[src/rtl/ex_pkg.sv]
// ============================================================================
//  Module      : ex_pkg
//  Description : Shared encodings for the execute stage: ALU select codes,
//                M-extension funct3 values and the mul/div FSM state type.
//  Revision    : 1.0  initial release
// ============================================================================
`default_nettype none

package ex_pkg;

    localparam logic [3:0] ALU_ADD   = 4'd0;
    localparam logic [3:0] ALU_SUB   = 4'd1;
    localparam logic [3:0] ALU_SLL   = 4'd2;
    localparam logic [3:0] ALU_SLT   = 4'd3;
    localparam logic [3:0] ALU_SLTU  = 4'd4;
    localparam logic [3:0] ALU_XOR   = 4'd5;
    localparam logic [3:0] ALU_SRL   = 4'd6;
    localparam logic [3:0] ALU_SRA   = 4'd7;
    localparam logic [3:0] ALU_OR    = 4'd8;
    localparam logic [3:0] ALU_AND   = 4'd9;
    localparam logic [3:0] ALU_PASSB = 4'd10;

    localparam logic [2:0] MD_MUL    = 3'd0;
    localparam logic [2:0] MD_MULH   = 3'd1;
    localparam logic [2:0] MD_MULHSU = 3'd2;
    localparam logic [2:0] MD_MULHU  = 3'd3;
    localparam logic [2:0] MD_DIV    = 3'd4;
    localparam logic [2:0] MD_DIVU   = 3'd5;
    localparam logic [2:0] MD_REM    = 3'd6;
    localparam logic [2:0] MD_REMU   = 3'd7;

    typedef enum logic [1:0] {
        MD_IDLE = 2'd0,
        MD_BUSY = 2'd1,
        MD_DONE = 2'd2
    } md_state_t;

endpackage

`default_nettype wire

[src/rtl/ex_muldiv_iter.sv]
// ============================================================================
//  Module      : ex_muldiv_iter
//  Description : Iterative multiply (shift-add) / divide (restoring) engine,
//                one bit per cycle on magnitudes, sign fixed up in DONE.
//  Revision    : 1.0  initial release
// ============================================================================
`default_nettype none

module ex_muldiv_iter
    import ex_pkg::*;
#(
    parameter int XLEN  = 32,
    parameter int CNT_W = 6
) (
    input  logic            clk,
    input  logic            rst_n,
    input  logic            start,
    input  logic            flush,
    input  logic            hold,
    input  logic [2:0]      op,
    input  logic [XLEN-1:0] a,
    input  logic [XLEN-1:0] b,
    output logic            busy,
    output logic            done,
    output logic [XLEN-1:0] result
);

    localparam logic [CNT_W-1:0] LAST_CNT = CNT_W'(XLEN - 1);

    md_state_t         state, state_nxt;
    logic [CNT_W-1:0]  cnt;
    logic [XLEN-1:0]   hi, lo, opb;
    logic [2:0]        op_q;
    logic              neg_q;

    logic              a_sgn, b_sgn, a_neg, b_neg, neg_nxt;
    logic [XLEN-1:0]   a_abs, b_abs;
    logic [XLEN:0]     mul_sum, div_sh;
    logic              div_ge;
    logic [2*XLEN-1:0] prod, prod_c;

    always_ff @(posedge clk or negedge rst_n) begin
        if (!rst_n) state <= MD_IDLE;
        else        state <= state_nxt;
    end

    always_comb begin
        state_nxt = state;
        busy      = 1'b0;
        done      = 1'b0;
        case (state)
            MD_IDLE: if (start && !flush) state_nxt = MD_BUSY;
            MD_BUSY: begin
                busy = 1'b1;
                if (flush)                state_nxt = MD_IDLE;
                else if (cnt == LAST_CNT) state_nxt = MD_DONE;
            end
            MD_DONE: begin
                done = 1'b1;
                if (flush || !hold) state_nxt = MD_IDLE;
            end
            default: state_nxt = MD_IDLE;
        endcase
    end

    always_comb begin
        a_sgn   = (op == MD_MULH) || (op == MD_MULHSU) || (op == MD_DIV) || (op == MD_REM);
        b_sgn   = (op == MD_MULH) || (op == MD_DIV) || (op == MD_REM);
        a_neg   = a_sgn && a[XLEN-1];
        b_neg   = b_sgn && b[XLEN-1];
        a_abs   = a_neg ? -a : a;
        b_abs   = b_neg ? -b : b;
        // Divide-by-zero keeps an all-ones quotient, so no quotient negation there.
        if (!op[2])     neg_nxt = a_neg ^ b_neg;
        else if (op[1]) neg_nxt = a_neg;
        else            neg_nxt = (a_neg ^ b_neg) && (b != '0);

        mul_sum = {1'b0, hi} + (lo[0] ? {1'b0, opb} : '0);
        div_sh  = {hi, lo[XLEN-1]};
        div_ge  = div_sh >= {1'b0, opb};
    end

    // Multiply: hi:lo holds partial product with multiplier in lo.
    // Divide: hi is the running remainder, lo shifts dividend out and quotient in.
    always_ff @(posedge clk or negedge rst_n) begin
        if (!rst_n) begin
            cnt   <= '0;
            hi    <= '0;
            lo    <= '0;
            opb   <= '0;
            op_q  <= '0;
            neg_q <= 1'b0;
        end else if (state == MD_IDLE && start && !flush) begin
            cnt   <= '0;
            hi    <= '0;
            op_q  <= op;
            neg_q <= neg_nxt;
            lo    <= op[2] ? a_abs : b_abs;
            opb   <= op[2] ? b_abs : a_abs;
        end else if (state == MD_BUSY) begin
            cnt <= cnt + CNT_W'(1);
            if (op_q[2]) begin
                hi <= div_ge ? (div_sh[XLEN-1:0] - opb) : div_sh[XLEN-1:0];
                lo <= {lo[XLEN-2:0], div_ge};
            end else begin
                hi <= mul_sum[XLEN:1];
                lo <= {mul_sum[0], lo[XLEN-1:1]};
            end
        end
    end

    always_comb begin
        prod   = {hi, lo};
        prod_c = neg_q ? -prod : prod;
        case (op_q)
            MD_MUL:                       result = prod_c[XLEN-1:0];
            MD_MULH, MD_MULHSU, MD_MULHU: result = prod_c[2*XLEN-1:XLEN];
            MD_DIV, MD_DIVU:              result = neg_q ? -lo : lo;
            default:                      result = neg_q ? -hi : hi;
        endcase
    end

endmodule

`default_nettype wire

[src/rtl/ex_stage_md.sv]
// ============================================================================
//  Module      : ex_stage_md
//  Description : RISC-V execute stage: forwarding, ALU, branch compare,
//                iterative M-extension unit and the EX/MEM register.
//                Define EX_FAST_MUL_EN for single-cycle MUL* operations.
//  Revision    : 1.0  initial release
// ============================================================================
`default_nettype none

module ex_stage_md
    import ex_pkg::*;
#(
    parameter int XLEN  = 32,
    parameter int CNT_W = 6
) (
    input  logic            clk,
    input  logic            rst_n,
    input  logic            ex_valid,
    input  logic            flush,
    input  logic            mem_stall,
    input  logic [XLEN-1:0] ex_pc,
    input  logic [XLEN-1:0] ex_DataA,
    input  logic [XLEN-1:0] ex_DataB,
    input  logic [XLEN-1:0] imm,
    input  logic [XLEN-1:0] mem_ALU_out,
    input  logic [XLEN-1:0] wb_WBData,
    input  logic [1:0]      ForwardASel,
    input  logic [1:0]      ForwardBSel,
    input  logic            ASel,
    input  logic            BSel,
    input  logic            BrUn,
    input  logic [3:0]      ALUSel,
    input  logic            MdEn,
    input  logic [2:0]      MdOp,
    output logic            BrEq,
    output logic            BrLT,
    output logic            ex_stall,
    output logic            mem_valid,
    output logic [XLEN-1:0] mem_result,
    output logic [XLEN-1:0] mem_DataB
);

    localparam int SHW = $clog2(XLEN);

    logic [XLEN-1:0] fwd_a, fwd_b, op_a, op_b, alu_out, md_result, next_result;
    logic [SHW-1:0]  shamt;
    logic            md_iter, md_start, md_busy, md_done;

    always_comb begin
        case (ForwardASel)
            2'd1:    fwd_a = wb_WBData;
            2'd2:    fwd_a = mem_ALU_out;
            default: fwd_a = ex_DataA;
        endcase
        case (ForwardBSel)
            2'd1:    fwd_b = wb_WBData;
            2'd2:    fwd_b = mem_ALU_out;
            default: fwd_b = ex_DataB;
        endcase
        op_a  = ASel ? ex_pc : fwd_a;
        op_b  = BSel ? imm : fwd_b;
        shamt = op_b[SHW-1:0];
        BrEq  = (fwd_a == fwd_b);
        BrLT  = BrUn ? (fwd_a < fwd_b) : ($signed(fwd_a) < $signed(fwd_b));
    end

    always_comb begin
        alu_out = '0;
        case (ALUSel)
            ALU_ADD:   alu_out = op_a + op_b;
            ALU_SUB:   alu_out = op_a - op_b;
            ALU_SLL:   alu_out = op_a << shamt;
            ALU_SLT:   alu_out = {{(XLEN-1){1'b0}}, $signed(op_a) < $signed(op_b)};
            ALU_SLTU:  alu_out = {{(XLEN-1){1'b0}}, op_a < op_b};
            ALU_XOR:   alu_out = op_a ^ op_b;
            ALU_SRL:   alu_out = op_a >> shamt;
            ALU_SRA:   alu_out = $signed(op_a) >>> shamt;
            ALU_OR:    alu_out = op_a | op_b;
            ALU_AND:   alu_out = op_a & op_b;
            ALU_PASSB: alu_out = op_b;
            default:   alu_out = '0;
        endcase
    end

`ifdef EX_FAST_MUL_EN
    logic [2*XLEN-1:0] fm_a, fm_b, fm_prod;
    logic [XLEN-1:0]   fm_result;

    always_comb begin
        fm_a      = {{XLEN{((MdOp == MD_MULH) || (MdOp == MD_MULHSU)) && fwd_a[XLEN-1]}}, fwd_a};
        fm_b      = {{XLEN{(MdOp == MD_MULH) && fwd_b[XLEN-1]}}, fwd_b};
        fm_prod   = fm_a * fm_b;
        fm_result = (MdOp == MD_MUL) ? fm_prod[XLEN-1:0] : fm_prod[2*XLEN-1:XLEN];
    end

    assign md_iter = MdOp[2];
`else
    assign md_iter = 1'b1;
`endif

    // Stall starts in the issue cycle so ID/EX keeps presenting the operands.
    assign md_start = ex_valid && MdEn && md_iter && !md_busy && !md_done;
    assign ex_stall = (md_start || md_busy) && !flush;

    ex_muldiv_iter #(
        .XLEN  (XLEN),
        .CNT_W (CNT_W)
    ) u_muldiv (
        .clk    (clk),
        .rst_n  (rst_n),
        .start  (md_start),
        .flush  (flush),
        .hold   (mem_stall),
        .op     (MdOp),
        .a      (fwd_a),
        .b      (fwd_b),
        .busy   (md_busy),
        .done   (md_done),
        .result (md_result)
    );

    always_comb begin
        next_result = alu_out;
        if (md_done) next_result = md_result;
`ifdef EX_FAST_MUL_EN
        else if (MdEn && !MdOp[2]) next_result = fm_result;
`endif
    end

    always_ff @(posedge clk or negedge rst_n) begin
        if (!rst_n) begin
            mem_valid  <= 1'b0;
            mem_result <= '0;
            mem_DataB  <= '0;
        end else if (!mem_stall && !ex_stall) begin
            mem_valid  <= ex_valid && !flush;
            mem_result <= next_result;
            mem_DataB  <= fwd_b;
        end
    end

endmodule

`default_nettype wire

[config.mk]
export PLATFORM = ihp-sg13g2
export DESIGN_NAME = ex_stage_md
export DESIGN_NICKNAME = d
export VERILOG_FILES = /design/src/rtl/ex_pkg.sv /design/src/rtl/ex_muldiv_iter.sv /design/src/rtl/ex_stage_md.sv
export SDC_FILE = /design/constraint.sdc
export NUM_CORES = 2
export LEC_CHECK = 0
export ABC_AREA = 1
export BUFFER_PORTS_ARGS = -buffer_cell sg13g2_buf_2
export CORE_ASPECT_RATIO = 0.75
export CORE_MARGIN = 18
export CORE_UTILIZATION = 35
export DETAILED_ROUTE_END_ITERATION = 12
export GPL_TIMING_DRIVEN = 1
export SLEW_MARGIN = 10
export SYNTH_ARGS = -nofsm -noshare
export SYNTH_HDL_FRONTEND = slang
export SYNTH_SLANG_ARGS = --single-unit
[constraint.sdc]
create_clock -name clk -period 11.2 [get_ports clk]
set_input_delay 1.68 -clock clk [delete_from_list [all_inputs] [get_ports clk]]
set_output_delay 1.68 -clock clk [all_outputs]
set_load 0.05 [all_outputs]
==> impl_metrics.ini <==
[floorplan]
taps = 0
start_util_pct = 35.3
die-height_um = 352
floorplan.io_pins = 280
floorplan.die.width_um = 457
rows = 83
die_area_sq_um = 161000
core_region_area_sq_um = 132000

[sta]
finalCritPeriodShare_pct = 60.9
fmaxAchievable_ghz = 0.147
post-route-worst-setup-slack_ps = 4380
timing.hold.ws_ps = 282
timing.final.crit_period_ps = 6820
slew_headroom_pct = 62.6
fanout_violations = 1
skew_ps = 14.9
timing.setup.tns_ps = 0
worst_pin_slew_ps = 938
timing_hold_violations_final = 0
unrepaired_setup_endpoints_after_global_routing = no
drv_slew = 0
setup_viol = 0

[place]
port_buffers = 279
preCtsSetupSlack_ps = 4610
placed_area_sq_um = 46400
placer_congestion = 0.717
place.detailed.instances = 4522
detailed_place_hpwl_mm = 138

[worst_setup_path]
crit_path_required_time_ps = 9520
stage_delay_of_the_slowest_cell_on_the_critical_path_ps = 520
timing.critical_path.buf_inv = 7
criticalPathCategory = in -> out
critPathTopFamily = simple AND/OR/NAND/NOR gates
critical_path.cell_chain = buf_2 -> xor2_1 -> buf_1 -> buf_1 -> buf_1 -> nor2b_1 -> nor2b_1 -> inv_1 -> a22oi_1 -> nand2_1 -> nor4_1 -> inv_1 -> nor4_1 -> a21oi_1 -> a21o_1 -> buf_2
worst_path_most_repeated_cell = sg13g2_buf_1
critPathArrivalTime_ps = 5140
critical_path.endpoint_type = primary output
crit_path_max_fanout = 8
cp_slowest_cell = sg13g2_nor4_1
sort_of_element_at_the_start_of_the_critical_path = input port

[job]
maxCapViolCount = 0

[cts]
post_cts_resized = 0
number_of_hold_buffers_added_after_cts = 0
cts.sink_count = 173
root_buffer = sg13g2_buf_16
clock_latency_ps = 310
cts_buffers = 49
buffer_count_from_post_cts_setup_fixing = 0
clock_tree_from_tritoncts = built
htreeDepth = 5
clk_transition_reported_paths_ps = 20
ctsLongestPathBuffers = 3

[routing]
initialDrtViolationCount = 2603
route.detailed.wl_per_inst_um = 34.9
total_length_of_routed_wires_mm = 160
ant_nets = 0
drt_pass1_iterations = 5
routed-via-count = 31100
post_drt_via_cell_ratio = 6.79
remaining_drc_errors = 0

[pwr]
cellLeakagePower_nw = 5360
pwr_density_cell_nw_per_um2 = 86.1
peak_supply_drop_v = 0.00371

[yosys]
area_share_of_the_largest_cell_type_after_synthesis_pct = 18.2
synth.avg_cell_area_sq_um = 10.8
synth.distinct_cells = 39
synthDominantAreaCellType = sg13g2_dfrbpq_1
synth.net_count = 4519
synth_sequential_area_ratio_pct = 18.2
cell_area_after_synthesis_sq_um = 46600
synth.area.top_cells = sg13g2_dfrbpq_1, sg13g2_nand2_1, sg13g2_o21ai_1, sg13g2_nor2_1, sg13g2_a21oi_1
leading_register_cell_type_out_of_synthesis = sg13g2_dfrbpq_1
synthCells = 4307
yosys_warnings = 1
synth.ff_latch_count = 173

[grt]
groute.usage.overall_pct = 12.5
grt_pass1_vias = 30400
pin_count_of_the_biggest_net_entering_global_routing = 17
wire_length_of_the_first_global_routing_pass_mm = 226
initial_antenna_violation_count = 0
grt_remaining_overflow = 0

[finish]
final_common_cell = sg13g2_nand2_1
layout.cells.most_common_list = sg13g2_nand2_1, sg13g2_o21ai_1, sg13g2_nor2_1, sg13g2_inv_1, sg13g2_a21oi_1
area_delta_synth_final_pct = 4.66
diodes = 0
design.final.nets = 4785
finalNonFillerCells = 4584
design_area_sq_um = 48700
post_route_cells_drive_above_1_share_pct = 13.0

[run_status]
failing_checks = fanout limit
outcome = finished with violations

[hold_path]
worstHoldPathType = reg -> reg
==> metrics by stage <==
step / utilization [%] / total power [mW]
6_report: 36.9 / 4.19
5_1_grt: 36.9 / 4.41
4_1_cts: 36.9 / 4.12
3_5_place_dp: 35.2 / 3.21
3_3_place_gp: 35.2 / 3.18
2_1_floorplan: - / 2.82
==> path summary, 6_finish.rpt <==
kind / startpoint / to / slack [ps] / cells after the start
worst max-delay path: ForwardBSel[1] / BrLT / 4380 / 16
worst min-delay path: u_muldiv.cnt[5] / u_muldiv.cnt[5] / 280 / 1
max in group asynchronous: rst_n / mem_result[1] / 7770 / 8
worst min register to register: u_muldiv.cnt[5] / u_muldiv.cnt[5] / 280 / 1
worst max register to register: u_muldiv.hi[0] / u_muldiv.hi[4] / 6520 / 43
min in group asynchronous: rst_n / u_muldiv.opb[2] / 1650 / 1
==> per-layer routing <==
metal / global-route usage (%) / wire length (um)
Metal2: 24.2 / 60800
Metal3: 23.2 / 80800
Metal4: 1.10 / 13000
Metal5: 1.26 / 5600
==> power breakdown <==
group          switching (mW)  internal, mW
Clock                   0.269         0.637
Combinational            1.36         0.666
Sequential              0.166          1.09
==> synth_stat cells, types with 24 or more instances <==
cell type / count
sg13g2_a21o_1: 77
sg13g2_a21oi_1: 349
sg13g2_a221oi_1: 64
sg13g2_a22oi_1: 168
sg13g2_and2_1: 24
sg13g2_buf_1: 264
sg13g2_buf_16: 31
sg13g2_buf_8: 50
sg13g2_dfrbpq_1: 173
sg13g2_inv_1: 417
sg13g2_inv_2: 48
sg13g2_nand2_1: 630
sg13g2_nand2_2: 99
sg13g2_nand2b_1: 87
sg13g2_nand3_1: 287
sg13g2_nand3b_1: 39
sg13g2_nand4_1: 52
sg13g2_nor2_1: 439
sg13g2_nor2_2: 69
sg13g2_nor2b_1: 153
sg13g2_nor3_1: 65
sg13g2_o21ai_1: 460
sg13g2_xnor2_1: 125
==> state kept, by name, summed over array words and instances, names as in the netlist <==
name / cells
u_muldiv.hi: 32
mem_DataB: 32
u_muldiv.neg_q: 1
u_muldiv.lo: 32
u_muldiv.state: 2
mem_result: 32
u_muldiv.cnt: 6
u_muldiv.op_q: 3
mem_valid: 1
u_muldiv.opb: 32
==> cells by family after synthesis <==
kind of cell,synth area share [%]
buffers and inverters,17.1
AOI/OAI and AO/OA,24.1
muxes,0.273
DFF,18.2
and+or+nand+nor,36.0
xor gates and xnor gates,4.33
==> area by class of cell <==
cell class	count	area, sq um
flip-flops and latches	173	8480
multi-input cells	3261	30100
fillers	8978	83200
repair buffers	598	4850
clock inverters	13	70.8
clock buffers	49	2220
inverters	490	2980
Power figures use the tool's default switching activity.
